## src/rtl/int_controller.sv

```systemverilog
// Interrupt controller: synchronises async sources, latches rising edges as pending,
// masks and prioritises them, and holds a level request to the CPU until it is serviced.
module int_controller #(
    parameter int unsigned NUM_SRC  = 4,
    parameter int unsigned CAUSE_W  = 3,
    parameter int unsigned MASK_RST = 0
) (
    input  logic               clk,
    input  logic               rstn,
    input  logic [NUM_SRC-1:0] src_i,
    input  logic               in_handler_i,
    input  logic               we_i,
    input  logic [1:0]         addr_i,
    input  logic [31:0]        wdata_i,
    output logic [31:0]        rdata_o,
    output logic               int_o,
    output logic [CAUSE_W-1:0] cause_o,
    output logic               int_active_o
);

    localparam logic [1:0] ADDR_PEND = 2'd0;
    localparam logic [1:0] ADDR_MASK = 2'd1;
    localparam logic [1:0] ADDR_STAT = 2'd2;

    typedef enum logic [1:0] {S_IDLE, S_REQ, S_SERVICE, S_GAP} state_t;

    state_t               state_q, state_d;
    logic [NUM_SRC-1:0]   s1_q, s2_q, s3_q;
    logic [NUM_SRC-1:0]   pending_q, pending_d;
    logic [NUM_SRC-1:0]   mask_q, mask_d;
    logic                 int_q, int_d;
    logic                 active_q, active_d;
    logic [CAUSE_W-1:0]   cause_q, cause_d;

    logic [NUM_SRC-1:0]   rise_c, w1c_c, svc_clr_c, pm_c, cause_oh_c, pend_live_c;
    logic [CAUSE_W-1:0]   sel_c;
    logic                 req_c, sel_found_c, unused_wdata_c;

    assign unused_wdata_c = ^wdata_i;

    assign rise_c      = s2_q & ~s3_q;
    assign w1c_c       = (we_i && addr_i == ADDR_PEND) ? wdata_i[NUM_SRC-1:0] : '0;
    assign mask_d      = (we_i && addr_i == ADDR_MASK) ? wdata_i[NUM_SRC-1:0] : mask_q;
    assign pm_c        = pending_q & mask_q;
    assign req_c       = |pm_c;
    assign cause_oh_c  = NUM_SRC'(1) << cause_q;
    // Pending view after this cycle's SW clear, used to withdraw a request promptly
    assign pend_live_c = (pending_q & ~w1c_c) | rise_c;
    // A new edge on the same bit outranks any clear in the same cycle
    assign pending_d   = (pending_q & ~(w1c_c | svc_clr_c)) | rise_c;

    // Fixed priority: lowest enabled pending index wins
    always_comb begin
        sel_c       = '0;
        sel_found_c = 1'b0;
        for (int unsigned i = 0; i < NUM_SRC; i++) begin
            if (pm_c[i] && !sel_found_c) begin
                sel_c       = CAUSE_W'(i);
                sel_found_c = 1'b1;
            end
        end
    end

    always_comb begin
        state_d   = state_q;
        int_d     = int_q;
        cause_d   = cause_q;
        active_d  = active_q;
        svc_clr_c = '0;
        case (state_q)
            S_IDLE: begin
                if (req_c) begin
                    state_d = S_REQ;
                    cause_d = sel_c;
                    int_d   = 1'b1;
                end
            end
            S_REQ: begin
                if (!(|(pend_live_c & mask_d & cause_oh_c))) begin
                    state_d = S_IDLE;
                    int_d   = 1'b0;
                end else if (in_handler_i) begin
                    state_d   = S_SERVICE;
                    int_d     = 1'b0;
                    active_d  = 1'b1;
                    svc_clr_c = cause_oh_c;
                end
            end
            S_SERVICE: begin
                if (!in_handler_i) begin
                    state_d  = S_GAP;
                    active_d = 1'b0;
                end
            end
            S_GAP: begin
                state_d = S_IDLE;
                int_d   = 1'b0;
            end
            default: state_d = S_IDLE;
        endcase
    end

    always_ff @(posedge clk or negedge rstn) begin
        if (!rstn) begin
            s1_q      <= '0;
            s2_q      <= '0;
            s3_q      <= '0;
            pending_q <= '0;
            mask_q    <= NUM_SRC'(MASK_RST);
            state_q   <= S_IDLE;
            int_q     <= 1'b0;
            cause_q   <= '0;
            active_q  <= 1'b0;
        end else begin
            s1_q      <= src_i;
            s2_q      <= s1_q;
            s3_q      <= s2_q;
            pending_q <= pending_d;
            mask_q    <= mask_d;
            state_q   <= state_d;
            int_q     <= int_d;
            cause_q   <= cause_d;
            active_q  <= active_d;
        end
    end

    assign int_o        = int_q;
    assign cause_o      = cause_q;
    assign int_active_o = active_q;

    // Register read mux; unused bits read as zero
    always_comb begin
        rdata_o = '0;
        case (addr_i)
            ADDR_PEND: rdata_o[NUM_SRC-1:0] = pending_q;
            ADDR_MASK: rdata_o[NUM_SRC-1:0] = mask_q;
            ADDR_STAT: begin
                rdata_o[9]           = active_q;
                rdata_o[8]           = int_q;
                rdata_o[CAUSE_W-1:0] = cause_q;
            end
            default: rdata_o = '0;
        endcase
    end

endmodule

```

## config.mk

```make
export PLATFORM = ihp-sg13g2
export DESIGN_NAME = int_controller
export DESIGN_NICKNAME = d
export VERILOG_FILES = /design/src/rtl/int_controller.sv
export SDC_FILE = /design/constraint.sdc
export NUM_CORES = 1
export LEC_CHECK = 0
export BUFFER_PORTS_ARGS = -buffer_cell sg13g2_buf_2
export CAP_MARGIN = 20
export CORE_ASPECT_RATIO = 1.1
export CORE_MARGIN = 20
export CORE_UTILIZATION = 46
export DETAILED_ROUTE_END_ITERATION = 7
export PLACE_DENSITY_LB_ADDON = 0.3
export SKIP_LAST_GASP = 1
export SYNTH_ARGS = -nofsm -noshare
export SYNTH_HDL_FRONTEND = slang
export SYNTH_SLANG_ARGS = --single-unit
```

## constraint.sdc

```tcl
create_clock -name clk -period 1.5 [get_ports clk]
set_input_delay 0.3 -clock clk [delete_from_list [all_inputs] [get_ports clk]]
set_output_delay 0.3 -clock clk [all_outputs]
set_load 0.005 [all_outputs]
```

# ---- Word-level counts from Yosys, hierarchy flattened
# Cells that the tools add are included.
dict set report totals {
  reg_bits 27
  in_bits 42
  out_inout_bits 37
  elab_cells 77
}
dict set report op_classes {
  n_eq_ne 10
  shift 1
  mux 27
  bitwise 12
  n_reduce_logical 18
}
# cell count
set op_table {}
lappend op_table {{AND 4 bit} 6}
lappend op_table {{two-way mux 4 bit} 5}
lappend op_table {{two-way mux 2 bit} 6}
lappend op_table {{inverter 4 bit} 3}
lappend op_table {{bitwise OR 4 bit} 3}
lappend op_table {{two-way mux 1 bit} 10}
lappend op_table {{one-hot mux 3 bit (3 select lines)} 1}
lappend op_table {{inequality test 2 bit (second input constant)} 4}
lappend op_table {{one-hot mux 2 bit (4 select lines)} 1}
lappend op_table {{OR reduction 4 bit} 2}
lappend op_table {{equality test 2 bit (second input constant)} 3}
lappend op_table {{AND reduction 3 bit} 2}
lappend op_table {{logical AND 1 bit} 5}
lappend op_table {{equality test 2 x 1 -> 1 bit (second input constant)} 2}
lappend op_table {{zero test 2 bit} 2}
lappend op_table {{one-hot mux 1 bit (2 select lines)} 2}
lappend op_table {{AND reduction 4 bit} 1}
lappend op_table {{left shift 1 x 3 -> 4 bit (first input constant)} 1}
lappend op_table {{zero test 1 bit} 3}
lappend op_table {{two-way mux 3 bit} 1}
lappend op_table {{inequality test 3 bit (second input constant)} 1}
lappend op_table {{one-hot mux 1 bit (3 select lines)} 1}
lappend op_table {{nonzero test 3 bit} 1}
lappend op_table {{AND reduction 2 bit} 1}
lappend op_table {{nonzero test 2 bit} 1}

# ---- Logic depth before layout (Yosys ltp)
# Gate-level depths: netlist of run 1.
dict set report logic_depth {
  ltp_word 15
  mapped_depth 6
  mapped_depth_nobuf 5
}

# ---- Least setup slack after synthesis of run 1
# Ideal clock, no wire load.
dict set report synth_timing {
  path_type {input port to flip-flop}
  from {input port addr_i[0]}
  to {register pending_q[0]}
  setup_time_ns 0.129
  t_arrival_ns 1.049
  t_required_ns 1.371
  setup_slack_ns 0.322
  cell_stages 6
  path_cell_list {buf_8 > or2_1 > o21ai_1 > a221oi_1 > or4_1 > a22oi_1}
}
dict set report synth_via {
  elab_chain_cells 15
  word_cells_on_any_way 18
}
# item line_no
set synth_lines {}
lappend synth_lines {{from (decl)} 13} ;# input logic [1:0] addr_i,
lappend synth_lines {{zero test 2 bit} 42} ;# assign w1c_c = (we_i && addr_i == ADDR_PEND) ? wdata_i[NUM_SRC-1:0] : '0;
lappend synth_lines {{logical AND 1 bit} 42}
lappend synth_lines {{two-way mux 4 bit} 42}
lappend synth_lines {{inverter 4 bit} 48} ;# assign pend_live_c = (pending_q & ~w1c_c) | rise_c;
lappend synth_lines {{AND 4 bit} 48}
lappend synth_lines {{bitwise OR 4 bit} 48}
lappend synth_lines {{AND 4 bit (2 in a row)} 79} ;# if (!(|(pend_live_c & mask_d & cause_oh_c))) begin
lappend synth_lines {{OR reduction 4 bit} 79}
lappend synth_lines {{two-way mux 4 bit} 79}
lappend synth_lines {{two-way mux 4 bit} 70} ;# case (state_q)
lappend synth_lines {{bitwise OR 4 bit (*)} 50} ;# assign pending_d = (pending_q & ~(w1c_c | svc_clr_c)) | rise_c;
lappend synth_lines {{inverter 4 bit (*)} 50}
lappend synth_lines {{AND 4 bit (*)} 50}
lappend synth_lines {{bitwise OR 4 bit (*)} 50}
lappend synth_lines {{via pending_d[0]} 29} ;# logic [NUM_SRC-1:0] pending_q, pending_d;
lappend synth_lines {{to (signal assigned)} 118} ;# pending_q <= pending_d;
lappend synth_lines {{to (decl)} 29}
# The timed path passes the listed nets; every way through them passes the cells marked *.
# A chain may end at the register's enable or synchronous reset.

# ---- Worst setup path in the final report of run 1
dict set report layout_timing {
  from {input port addr_i[1]}
  to {register pending_q[1]}
}
# The elaborated chain is that of the path after synthesis.

==> results.sh, run 1 <==
export IMPL_status="finished clean"
export IMPL_path_cells="buf_2, nand3b_1, or2_1, a221oi_1, or4_1, a22oi_1"
export IMPL_rsz0062_at_grt="no"
export IMPL_area_delta_synth_final_pct=12.7
export IMPL_tightest_slew_ps=257
export IMPL_cp_slowest_stage_delay_ps=260
export IMPL_stdcell_count=188
export IMPL_grt_use_total=0.0498
export IMPL_cts_hold_buf=0
export IMPL_cts_tree="done"
export IMPL_clock_sinks=26
export IMPL_end_kind="flop"
export IMPL_cts_setup_buffers=0
export IMPL_ys_types=23
export IMPL_cp_data_arrival_time_ps=1350
export IMPL_htree_levels=2
export IMPL_max_freq_mhz=784
export IMPL_synth_area_per_cell_sq_um=15.7
export IMPL_initial_core_util=0.488
export IMPL_critPathLaunchType="input pin"
export IMPL_chipHeight_microns=116
export IMPL_dieWidth_microns=109
export IMPL_num_antenna_cells=0
export IMPL_power_density_nw_per_um2=692
export IMPL_p_leak_nw=150
export IMPL_antenna_found_initial=0
export IMPL_die_area_sq_um=12600
export IMPL_cts_resized=0
export IMPL_dr_pass1_iters=4
export IMPL_drt_initial_drc_count=81
export IMPL_grt_max_degree=9
export IMPL_synth_top_area_frac=0.530
export IMPL_crit_family="simple AND/OR/NAND/NOR gates"
export IMPL_gp_congestion=0.564
export IMPL_wl_microns=4390
export IMPL_cts_buffer_depth=2
export IMPL_ir_worst_vdd_mv=3.76
export IMPL_yosysMostFrequentCell="buf_1"
export IMPL_drt_wirelength_per_cell_microns=23.3
export IMPL_place_inst=181
export IMPL_clk_latency_ps=200
export IMPL_critical_path_buf_inv_count=1
export IMPL_fin_crit_sh=0.851
export IMPL_dr_total_vias=1026
export IMPL_grt_pass1_vias=1017
export IMPL_criticalPathCategory="input pin to flop"
export IMPL_cap_viol_max_count=0
export IMPL_hpwlAfterDp_microns=3680
export IMPL_synth_area_leaders="dfrbpq_1, buf_1, nand2_1, o21ai_1, a22oi_1"
export IMPL_fin_nets=230
export IMPL_clock_skew_ps=4.48
export IMPL_grt_pass1_wl_microns=6790
export IMPL_port_buffers=23
export IMPL_cp_max_fo=7
export IMPL_post_route_min_period_ps=1280
export IMPL_netlist_area_sq_um=2400
export IMPL_ys_top_cells_by_count="buf_1, dfrbpq_1, nand2_1"
export IMPL_cts_root_buf="buf_4"
export IMPL_syn_instance_count=153
export IMPL_critPathSlowestCell="nand3b_1"
export IMPL_drive_gt1_frac=0.154
export IMPL_drc_errors=0
export IMPL_routed_via_density=5.46
export IMPL_relSlewSlack=0.897
export IMPL_finalHoldViolCount=0
export IMPL_setup_viol=0
export IMPL_yosys_warnings=1
export IMPL_gr_total_overflow=0
export IMPL_cts_made_buffers=5
export IMPL_synth_seq_cells=26
export IMPL_yosys_most_used_dff="dfrbpq_1"
export IMPL_fanout_violations=0
export IMPL_tns_ps=0
export IMPL_nWellTaps=0
export IMPL_min_path_type="input pin to flop"
export IMPL_ant_nets=0
export IMPL_ys_seq_area_frac=0.530
export IMPL_synth_top_area_cell="dfrbpq_1"
export IMPL_drv_slew=0
export IMPL_clk_pin_slew_ps=50
export IMPL_required_ps=1570
export IMPL_core_rowCount=19
export IMPL_ios=79
export IMPL_core_area_sq_um=4930
==> registers in the layout, indices dropped and copies added (netlist names) <==
register / cells
mask_q: 4
int_o: 1
cause_o: 2
state_q: 2
s1_q: 4
pending_q: 4
s3_q: 4
int_active_o: 1
s2_q: 4
==> stage by stage <==
| stage | power, mW | area, sq um | util | setup WS (ps) | hold WS [ps] |
|---|---|---|---|---|---|
| after floorplan | 1.45 | 2590 | - | 322 | 184 |
| after global placement | 1.59 | 2630 | 0.533 | 57.9 | 185 |
| after detailed placement | 1.61 | 2630 | 0.533 | 44.7 | 186 |
| after CTS | 1.88 | 2710 | 0.550 | 244 | 183 |
| after global routing | 1.98 | 2710 | 0.550 | 167 | 174 |
| final | 1.87 | 2710 | 0.550 | 224 | 188 |
==> cell usage in the layout (no fill, tap or decap), drive strengths merged <==
cell type / Yosys / final
buf: 29 / 36
tielo: 1 / 27
dfrbpq: 26 / 26
nand2: 19 / 19
o21ai: 11 / 11
nand2b: 9 / 9
nor2b: 8 / 8
a22oi: 8 / 8
nor2: 8 / 8
inv: 5 / 7
or2: 7 / 7
a21oi: 6 / 6
a221oi: 3 / 3
nand3: 3 / 3
and2: 2 / 2
nand3b: 2 / 2
mux2: 2 / 2
nand4: 1 / 1
or4: 1 / 1
nor3: 1 / 1
nor4: 1 / 1
==> power breakdown <==
group,total [mW],internal [mW],switching [mW]
Combinational,0.429,0.196,0.233
Clock,0.270,0.127,0.142
Sequential,1.17,1.09,0.0818
==> cells by family (layout without fill, tap and decap cells) <==
group / count (synthesis) / after routing / synth area share
and+or+nand+nor: 62 / 62 / 0.225
AOI/OAI and AO/OA: 28 / 28 / 0.118
buffers and inverters: 34 / 43 / 0.109
muxes: 2 / 2 / 0.0151
other: 1 / 27 / 0.00302
DFF: 26 / 26 / 0.530
==> area by class of cell <==
class	count	area, sq um
Fill cell	290	2220
Sequential cell	26	1270
Multi-Input combinational cell	92	862
Tie cell	27	196
Clock inverter	2	10.9
Clock buffer	5	72.6
Timing Repair Buffer	31	267
Inverter	5	27.2
==> routing by layer <==
layer,track usage,wire [microns]
Metal4,0,59
Metal3,0.0709,1830
Metal2,0.137,2490
Metal5,0,0
==> worst paths after layout <==
check / startpoint / to / slack, ps / cells after the start
max in group asynchronous: rstn / s2_q[2]$_DFF_PN0_ / 860 / 2
max reg2reg: cause_o[0]$_DFFE_PN0P_ / pending_q[1]$_DFF_PN0_ / 520 / 4
max: addr_i[1] / pending_q[1]$_DFF_PN0_ / 220 / 6
min: src_i[0] / s1_q[0]$_DFF_PN0_ / 190 / 1
min in group asynchronous: rstn / state_q[1]$_DFFE_PN0P_ / 340 / 1
min reg2reg: s1_q[2]$_DFF_PN0_ / s2_q[2]$_DFF_PN0_ / 200 / 0
==> worst reg2reg max path, delay by kind of cell, from the launching register on <==
family / cells / stage delay (ps)
simple gates: 2 / 420
flops: 1 / 270
compound gates: 2 / 160
No activity file was read; power rests on OpenSTA's default activity.
==> inputs of run 2 (changes only) <==
--- a/config.mk
+++ b/config.mk
@@ -11,7 +11,7 @@
 export CORE_MARGIN = 20
 export CORE_UTILIZATION = 46
 export DETAILED_ROUTE_END_ITERATION = 7
-export PLACE_DENSITY_LB_ADDON = 0.3
+export PLACE_DENSITY_LB_ADDON = 0.25
 export SKIP_LAST_GASP = 1
 export SYNTH_ARGS = -nofsm -noshare
 export SYNTH_HDL_FRONTEND = slang
==> run 2 against run 1 <==
  * Global-route usage is 0.097 points lower
  * Clock skew is essentially flat
  * Clock power fell by 2%
  * Non-clock buffer count rose by 2
  * Largest power group unchanged
==> results.sh, run 2 (synthesis gave the netlist of run 1 again) <==
export IMPL_status="finished clean"
export IMPL_cts_resized=0
export IMPL_min_path_type="input pin to flop"
export IMPL_final_cell_mix="tielo, dfrbpq_1, buf_2"
export IMPL_routed_via_density=5.43
export IMPL_place_area_sq_um=2640
export IMPL_p_leak_nw=147
export IMPL_grt_max_degree=9
export IMPL_path_cells="buf_2, nand3b_1, buf_1, nand2_1, a221oi_1, or4_1, a22oi_1"
export IMPL_critPathSlowestCell="or4_1"
export IMPL_end_kind="flop"
export IMPL_regToRegSetupSlack_ps=450
export IMPL_cp_max_fo=5
export IMPL_power_total_mw=1.87
export IMPL_max_freq_mhz=795
export IMPL_wl_microns=4440
export IMPL_place_inst=183
export IMPL_worstRegToRegCells=5
export IMPL_grt_use_total=0.0488
export IMPL_gr_total_overflow=0
export IMPL_whs_path_depth=1
export IMPL_fin_nets=232
export IMPL_drv_slew=0
export IMPL_rsz0062_at_grt="no"
export IMPL_dr_total_vias=1032
export IMPL_pwr_share_comb=0.236
export IMPL_initial_core_util=0.488
export IMPL_area_delta_synth_final_pct=13.3
export IMPL_htree_levels=2
export IMPL_drt_wirelength_per_cell_microns=23.4
export IMPL_chipHeight_microns=116
export IMPL_p_switching_mw=0.456
export IMPL_power_density_nw_per_um2=688
export IMPL_criticalPathCategory="input pin to flop"
export IMPL_grt_pass1_wl_microns=6720
export IMPL_nWellTaps=0
export IMPL_cap_viol_max_count=0
export IMPL_tns_ps=0
export IMPL_mostFrequentLayoutCell="tielo"
export IMPL_num_antenna_cells=0
export IMPL_p_seq_frac=0.623
export IMPL_tightest_slew_ps=239
export IMPL_antenna_found_initial=0
export IMPL_ir_worst_vdd_mv=6.23
export IMPL_ant_nets=0
export IMPL_p_sw_frac=0.243
export IMPL_port_buffers=23
export IMPL_drc_errors=0
export IMPL_drive_gt1_frac=0.153
export IMPL_die_area_sq_um=12600
export IMPL_min_from="src_i[2]"
export IMPL_setup_viol=0
export IMPL_rr_endpoint="pending_q[2]$_DFF_PN0_"
export IMPL_ios=79
export IMPL_clock_sinks=26
export IMPL_core_area_sq_um=4930
export IMPL_clk_pin_slew_ps=50
export IMPL_fanout_violations=0
export IMPL_dieWidth_microns=109
export IMPL_cts_hold_buf=0
export IMPL_clk_latency_ps=190
export IMPL_cts_made_buffers=5
export IMPL_reg2reg_from="cause_o[0]$_DFFE_PN0P_"
export IMPL_dr_pass1_iters=5
export IMPL_grt_pass1_vias=1038
export IMPL_finalHoldViolCount=0
export IMPL_gp_congestion=0.558
export IMPL_stdcell_count=190
export IMPL_required_ps=1560
export IMPL_critPathLaunchType="input pin"
export IMPL_cp_data_arrival_time_ps=1320
export IMPL_pwr_share_clk=0.141
export IMPL_cts_setup_buffers=0
export IMPL_cts_buffer_depth=2
export IMPL_core_rowCount=19
export IMPL_cts_root_buf="buf_4"
export IMPL_clock_skew_ps=4.79
export IMPL_post_route_min_period_ps=1260
export IMPL_fin_crit_sh=0.839
export IMPL_final_cell_area_sq_um=2720
export IMPL_hpwlAfterDp_microns=3740
export IMPL_intPower_mw=1.42
export IMPL_drt_initial_drc_count=59
export IMPL_final_util=0.552
export IMPL_cp_slowest_stage_delay_ps=290
export IMPL_relSlewSlack=0.905
export IMPL_hold_end="s1_q[2]$_DFF_PN0_"
export IMPL_cts_tree="done"
## run 2: metrics by stage
stage	hold WS, ps	setup WS (ps)
after floorplan	184	322
after global placement	186	61.6
after detailed placement	186	46.2
after CTS	190	245
after global routing	182	163
final	195	241
## run 2: worst max path at each step
stage / startpoint / to / slack [ps] / depth (start not counted)
CTS: we_i / pending_q[2]$_DFF_PN0_ / 240 / 7
global route: we_i / pending_q[1]$_DFF_PN0_ / 160 / 7
global placement: we_i / pending_q[3]$_DFF_PN0_ / 60 / 7
floorplan: addr_i[0] / pending_q[0]$_DFF_PN0_ / 320 / 6
finish: we_i / pending_q[2]$_DFF_PN0_ / 240 / 7
detailed placement: we_i / pending_q[2]$_DFF_PN0_ / 50 / 7
## run 2: critical path: cells and delay by family
family,cells,cell delay [ps]
AND/OR/NAND/NOR,3,570
buffers and inverters,2,230
AO/OA/AOI/OAI,2,220
## run 2: final cells by class
class | count | area, sq um
fillers | 295 | 2210
clock buffers | 5 | 72.6
inverters | 5 | 27.2
repair buffers | 33 | 281
clock inverters | 2 | 10.9
flip-flops and latches | 26 | 1270
multi-input cells | 92 | 862
tie cells | 27 | 196
## run 2: layer usage
layer | part of all wire | wire (microns) | up-vias | global-route usage
Metal1 | - | - | 555 | -
Metal2 | 0.55 | 2460 | 449 | 0.127
Metal3 | 0.42 | 1890 | 28 | 0.0740
Metal4 | 0.022 | 99 | 0 | 0.00113
Metal5 | 0 | 0 | - | 0
## run 2: power by group through the flow
stage | clock (mW) | sequential, mW | combinational (mW)
floorplan | 0 | 1.17 | 0.284
global placement | 0 | 1.17 | 0.420
detailed placement | 0 | 1.18 | 0.438
CTS | 0.271 | 1.17 | 0.441
global route | 0.296 | 1.18 | 0.500
finish | 0.264 | 1.17 | 0.442
==> inputs of run 3 (changes only) <==
--- a/config.mk
+++ b/config.mk
@@ -5,11 +5,12 @@
 export SDC_FILE = /design/constraint.sdc
 export NUM_CORES = 1
 export LEC_CHECK = 0
+export ABC_AREA = 1
 export BUFFER_PORTS_ARGS = -buffer_cell sg13g2_buf_2
 export CAP_MARGIN = 20
 export CORE_ASPECT_RATIO = 1.1
 export CORE_MARGIN = 20
-export CORE_UTILIZATION = 46
+export CORE_UTILIZATION = 42
 export DETAILED_ROUTE_END_ITERATION = 7
 export PLACE_DENSITY_LB_ADDON = 0.25
 export SKIP_LAST_GASP = 1
==> constraint.sdc (replaced) <==
create_clock -name clk -period 1.05 [get_ports clk]
set_input_delay 0.21 -clock clk [delete_from_list [all_inputs] [get_ports clk]]
set_output_delay 0.21 -clock clk [all_outputs]
set_load 0.005 [all_outputs]
==> run 3 against run 2 <==
  * Combinational power up 75%
  * Final area up 8.4%
  * Register-to-register slack worse by 430 ps
  * Clock-buffer cell count did not move
  * Area after synthesis is 1.2% higher
  * Critical path depth shrank 2
  * Power increased by 53%
  * Clock skew down 2.4 ps
==> results.sh, run 3 <==
export IMPL_clk_latency_ps=200
export IMPL_grtUsagemetal2=0.129
export IMPL_ys_seq_area_frac=0.524
export IMPL_antenna_found_initial=0
export IMPL_grt_busiest_layer="Metal2"
export IMPL_num_antenna_cells=0
export IMPL_dieWidth_microns=113
export IMPL_yosysMostFrequentCell="buf_1"
export IMPL_path_cells="buf_1, buf_1, nand3_1, nand3_1, buf_2"
export IMPL_grt_max_degree=9
export IMPL_cts_tree="done"
export IMPL_syn_instance_count=166
export IMPL_dr_total_vias=1125
export IMPL_port_buffers=23
export IMPL_yosys_warnings=1
export IMPL_criticalPathCategory="flop to output pin"
export IMPL_drt_wirelength_per_cell_microns=21.5
export IMPL_fin_crit_sh=0.981
export IMPL_min_path_type="input pin to flop"
export IMPL_place_inst=210
export IMPL_p_leak_nw=168
export IMPL_nWellTaps=0
export IMPL_core_area_sq_um=5440
export IMPL_gp_congestion=0.529
export IMPL_critPathSlowestCell="dfrbpq_2"
export IMPL_power_density_nw_per_um2=969
export IMPL_ys_types=22
export IMPL_clk_pin_slew_ps=50
export IMPL_rsz0062_at_grt="yes"
export IMPL_synth_area_per_cell_sq_um=14.7
export IMPL_gr_total_overflow=0
export IMPL_cp_slowest_stage_delay_ps=230
export IMPL_setup_viol=0
export IMPL_drt_initial_drc_count=36
export IMPL_final_cell_mix="tielo, buf_1, dfrbpq_1"
export IMPL_nFillCells=324
export IMPL_grt_use_total=0.0518
export IMPL_cts_hold_buf=0
export IMPL_whs_ps=94.7
export IMPL_initial_core_util=0.447
export IMPL_crit_family="buffers and inverters"
export IMPL_cp_data_arrival_time_ps=820
export IMPL_cts_root_buf="buf_4"
export IMPL_cts_made_buffers=5
export IMPL_routed_via_density=5.07
export IMPL_clock_skew_ps=2.43
export IMPL_htree_levels=2
export IMPL_fin_nets=264
export IMPL_drc_errors=0
export IMPL_ir_worst_vdd_mv=12.8
export IMPL_relSlewSlack=0.909
export IMPL_die_area_sq_um=13500
export IMPL_place_area_sq_um=2790
export IMPL_ant_nets=0
export IMPL_chipHeight_microns=120
export IMPL_drive_gt1_frac=0.221
export IMPL_grt_use_metal3=0.0838
export IMPL_cap_viol_max_count=0
export IMPL_ys_top_cells_by_count="buf_1, dfrbpq_1, nand2_1"
export IMPL_grt_pass1_wl_microns=7370
export IMPL_tns_ps=0
export IMPL_end_kind="output pin"
export IMPL_finalHoldViolCount=0
export IMPL_stdcell_count=222
export IMPL_synth_seq_cells=26
export IMPL_synth_top_area_frac=0.524
export IMPL_cts_buffer_depth=2
export IMPL_synth_top_area_cell="dfrbpq_1"
export IMPL_area_delta_synth_final_pct=21.3
export IMPL_netlist_area_sq_um=2430
export IMPL_wl_microns=4770
export IMPL_dr_pass1_iters=4
export IMPL_max_freq_mhz=971
export IMPL_pre_cts_ws_ps=-178
export IMPL_fanout_violations=0
export IMPL_metal4_usage=0
export IMPL_tightest_slew_ps=228
export IMPL_grt_pass1_vias=1146
export IMPL_mostFrequentLayoutCell="tielo"
export IMPL_ios=79
export IMPL_required_ps=840
export IMPL_post_route_min_period_ps=1030
export IMPL_core_rowCount=20
export IMPL_cp_max_fo=5
export IMPL_critical_path_buf_inv_count=3
export IMPL_worst_slack_ps=19.7
export IMPL_critPathLaunchType="flop"
export IMPL_final_cell_area_sq_um=2950
export IMPL_yosys_most_used_dff="dfrbpq_1"
export IMPL_final_util=0.542
export IMPL_clock_sinks=26
export IMPL_power_total_mw=2.86
export IMPL_synth_area_leaders="dfrbpq_1, buf_1, nand2_1, nand3_1, nor2_1"
export IMPL_hpwlAfterDp_microns=3870
export IMPL_drv_slew=0
export IMPL_status="finished clean"
run 3: what timing repair did:
item	4_1_cts	5_1_grt
pin swaps	1	11
endpoints found under the setup margin	5	8
endpoints found under the hold margin	0	0
setup buffers	0	5
resized for setup	3	9
run 3: where the power goes:
| group | internal, mW | switching (mW) |
|---|---|---|
| Sequential | 1.58 | 0.111 |
| Combinational | 0.366 | 0.407 |
| Clock | 0.182 | 0.215 |
run 3: cell families (layout without fill, tap and decap cells):
logic type | Yosys count | in the layout | share of synthesized area
and+or+nand+nor | 81 | 81 | 0.286
buffers and inverters | 43 | 73 | 0.125
DFF | 26 | 26 | 0.524
AOI/OAI and AO/OA | 14 | 14 | 0.0559
muxes | 1 | 1 | 0.00746
other | 1 | 27 | 0.00298
run 3: metal layers:
layer / up-vias / part of all wire / wire length, microns
Metal1: 606 / - / -
Metal2: 501 / 0.51 / 2450
Metal3: 18 / 0.47 / 2230
Metal4: 0 / 0.018 / 85
Metal5: - / 0 / 0
run 3: path summary, 6_finish.rpt:
check | start | end | cells past startpoint | slack, ps
min | src_i[1] | s1_q[1]$_DFF_PN0_ | 1 | 90
max reg2reg | cause_o[0]$_DFFE_PN0P_ | pending_q[2]$_DFF_PN0_ | 9 | 20
max in group asynchronous | rstn | pending_q[2]$_DFF_PN0_ | 2 | 540
min in group asynchronous | rstn | s3_q[2]$_DFF_PN0_ | 1 | 220
min reg2reg | s1_q[0]$_DFF_PN0_ | s2_q[0]$_DFF_PN0_ | 0 | 200
max | cause_o[1]$_DFFE_PN0P_ | rdata_o[1] | 5 | 20
run 3: worst register-to-register path: stages, from the launching register on:
cell      delay [ps]
dfrbpq_2         210
buf_1             80
nor2_2            70
nand3_1           80
nor2_1            70
nor2_1            50
nand2_2           50
nand2_2           60
nor2_2           150
a21oi_1          100
run 3: cell type report:
| type | instances | area (sq um) | share of cell area |
|---|---|---|---|
| clock inverters | 2 | 10.9 | 0.00369 |
| repair buffers | 51 | 426 | 0.144 |
| tie cells | 27 | 196 | 0.0664 |
| clock buffers | 5 | 72.6 | 0.0246 |
| inverters | 15 | 83.5 | 0.0283 |
| flip-flops and latches | 26 | 1280 | 0.433 |
| multi-input cells | 96 | 885 | 0.300 |
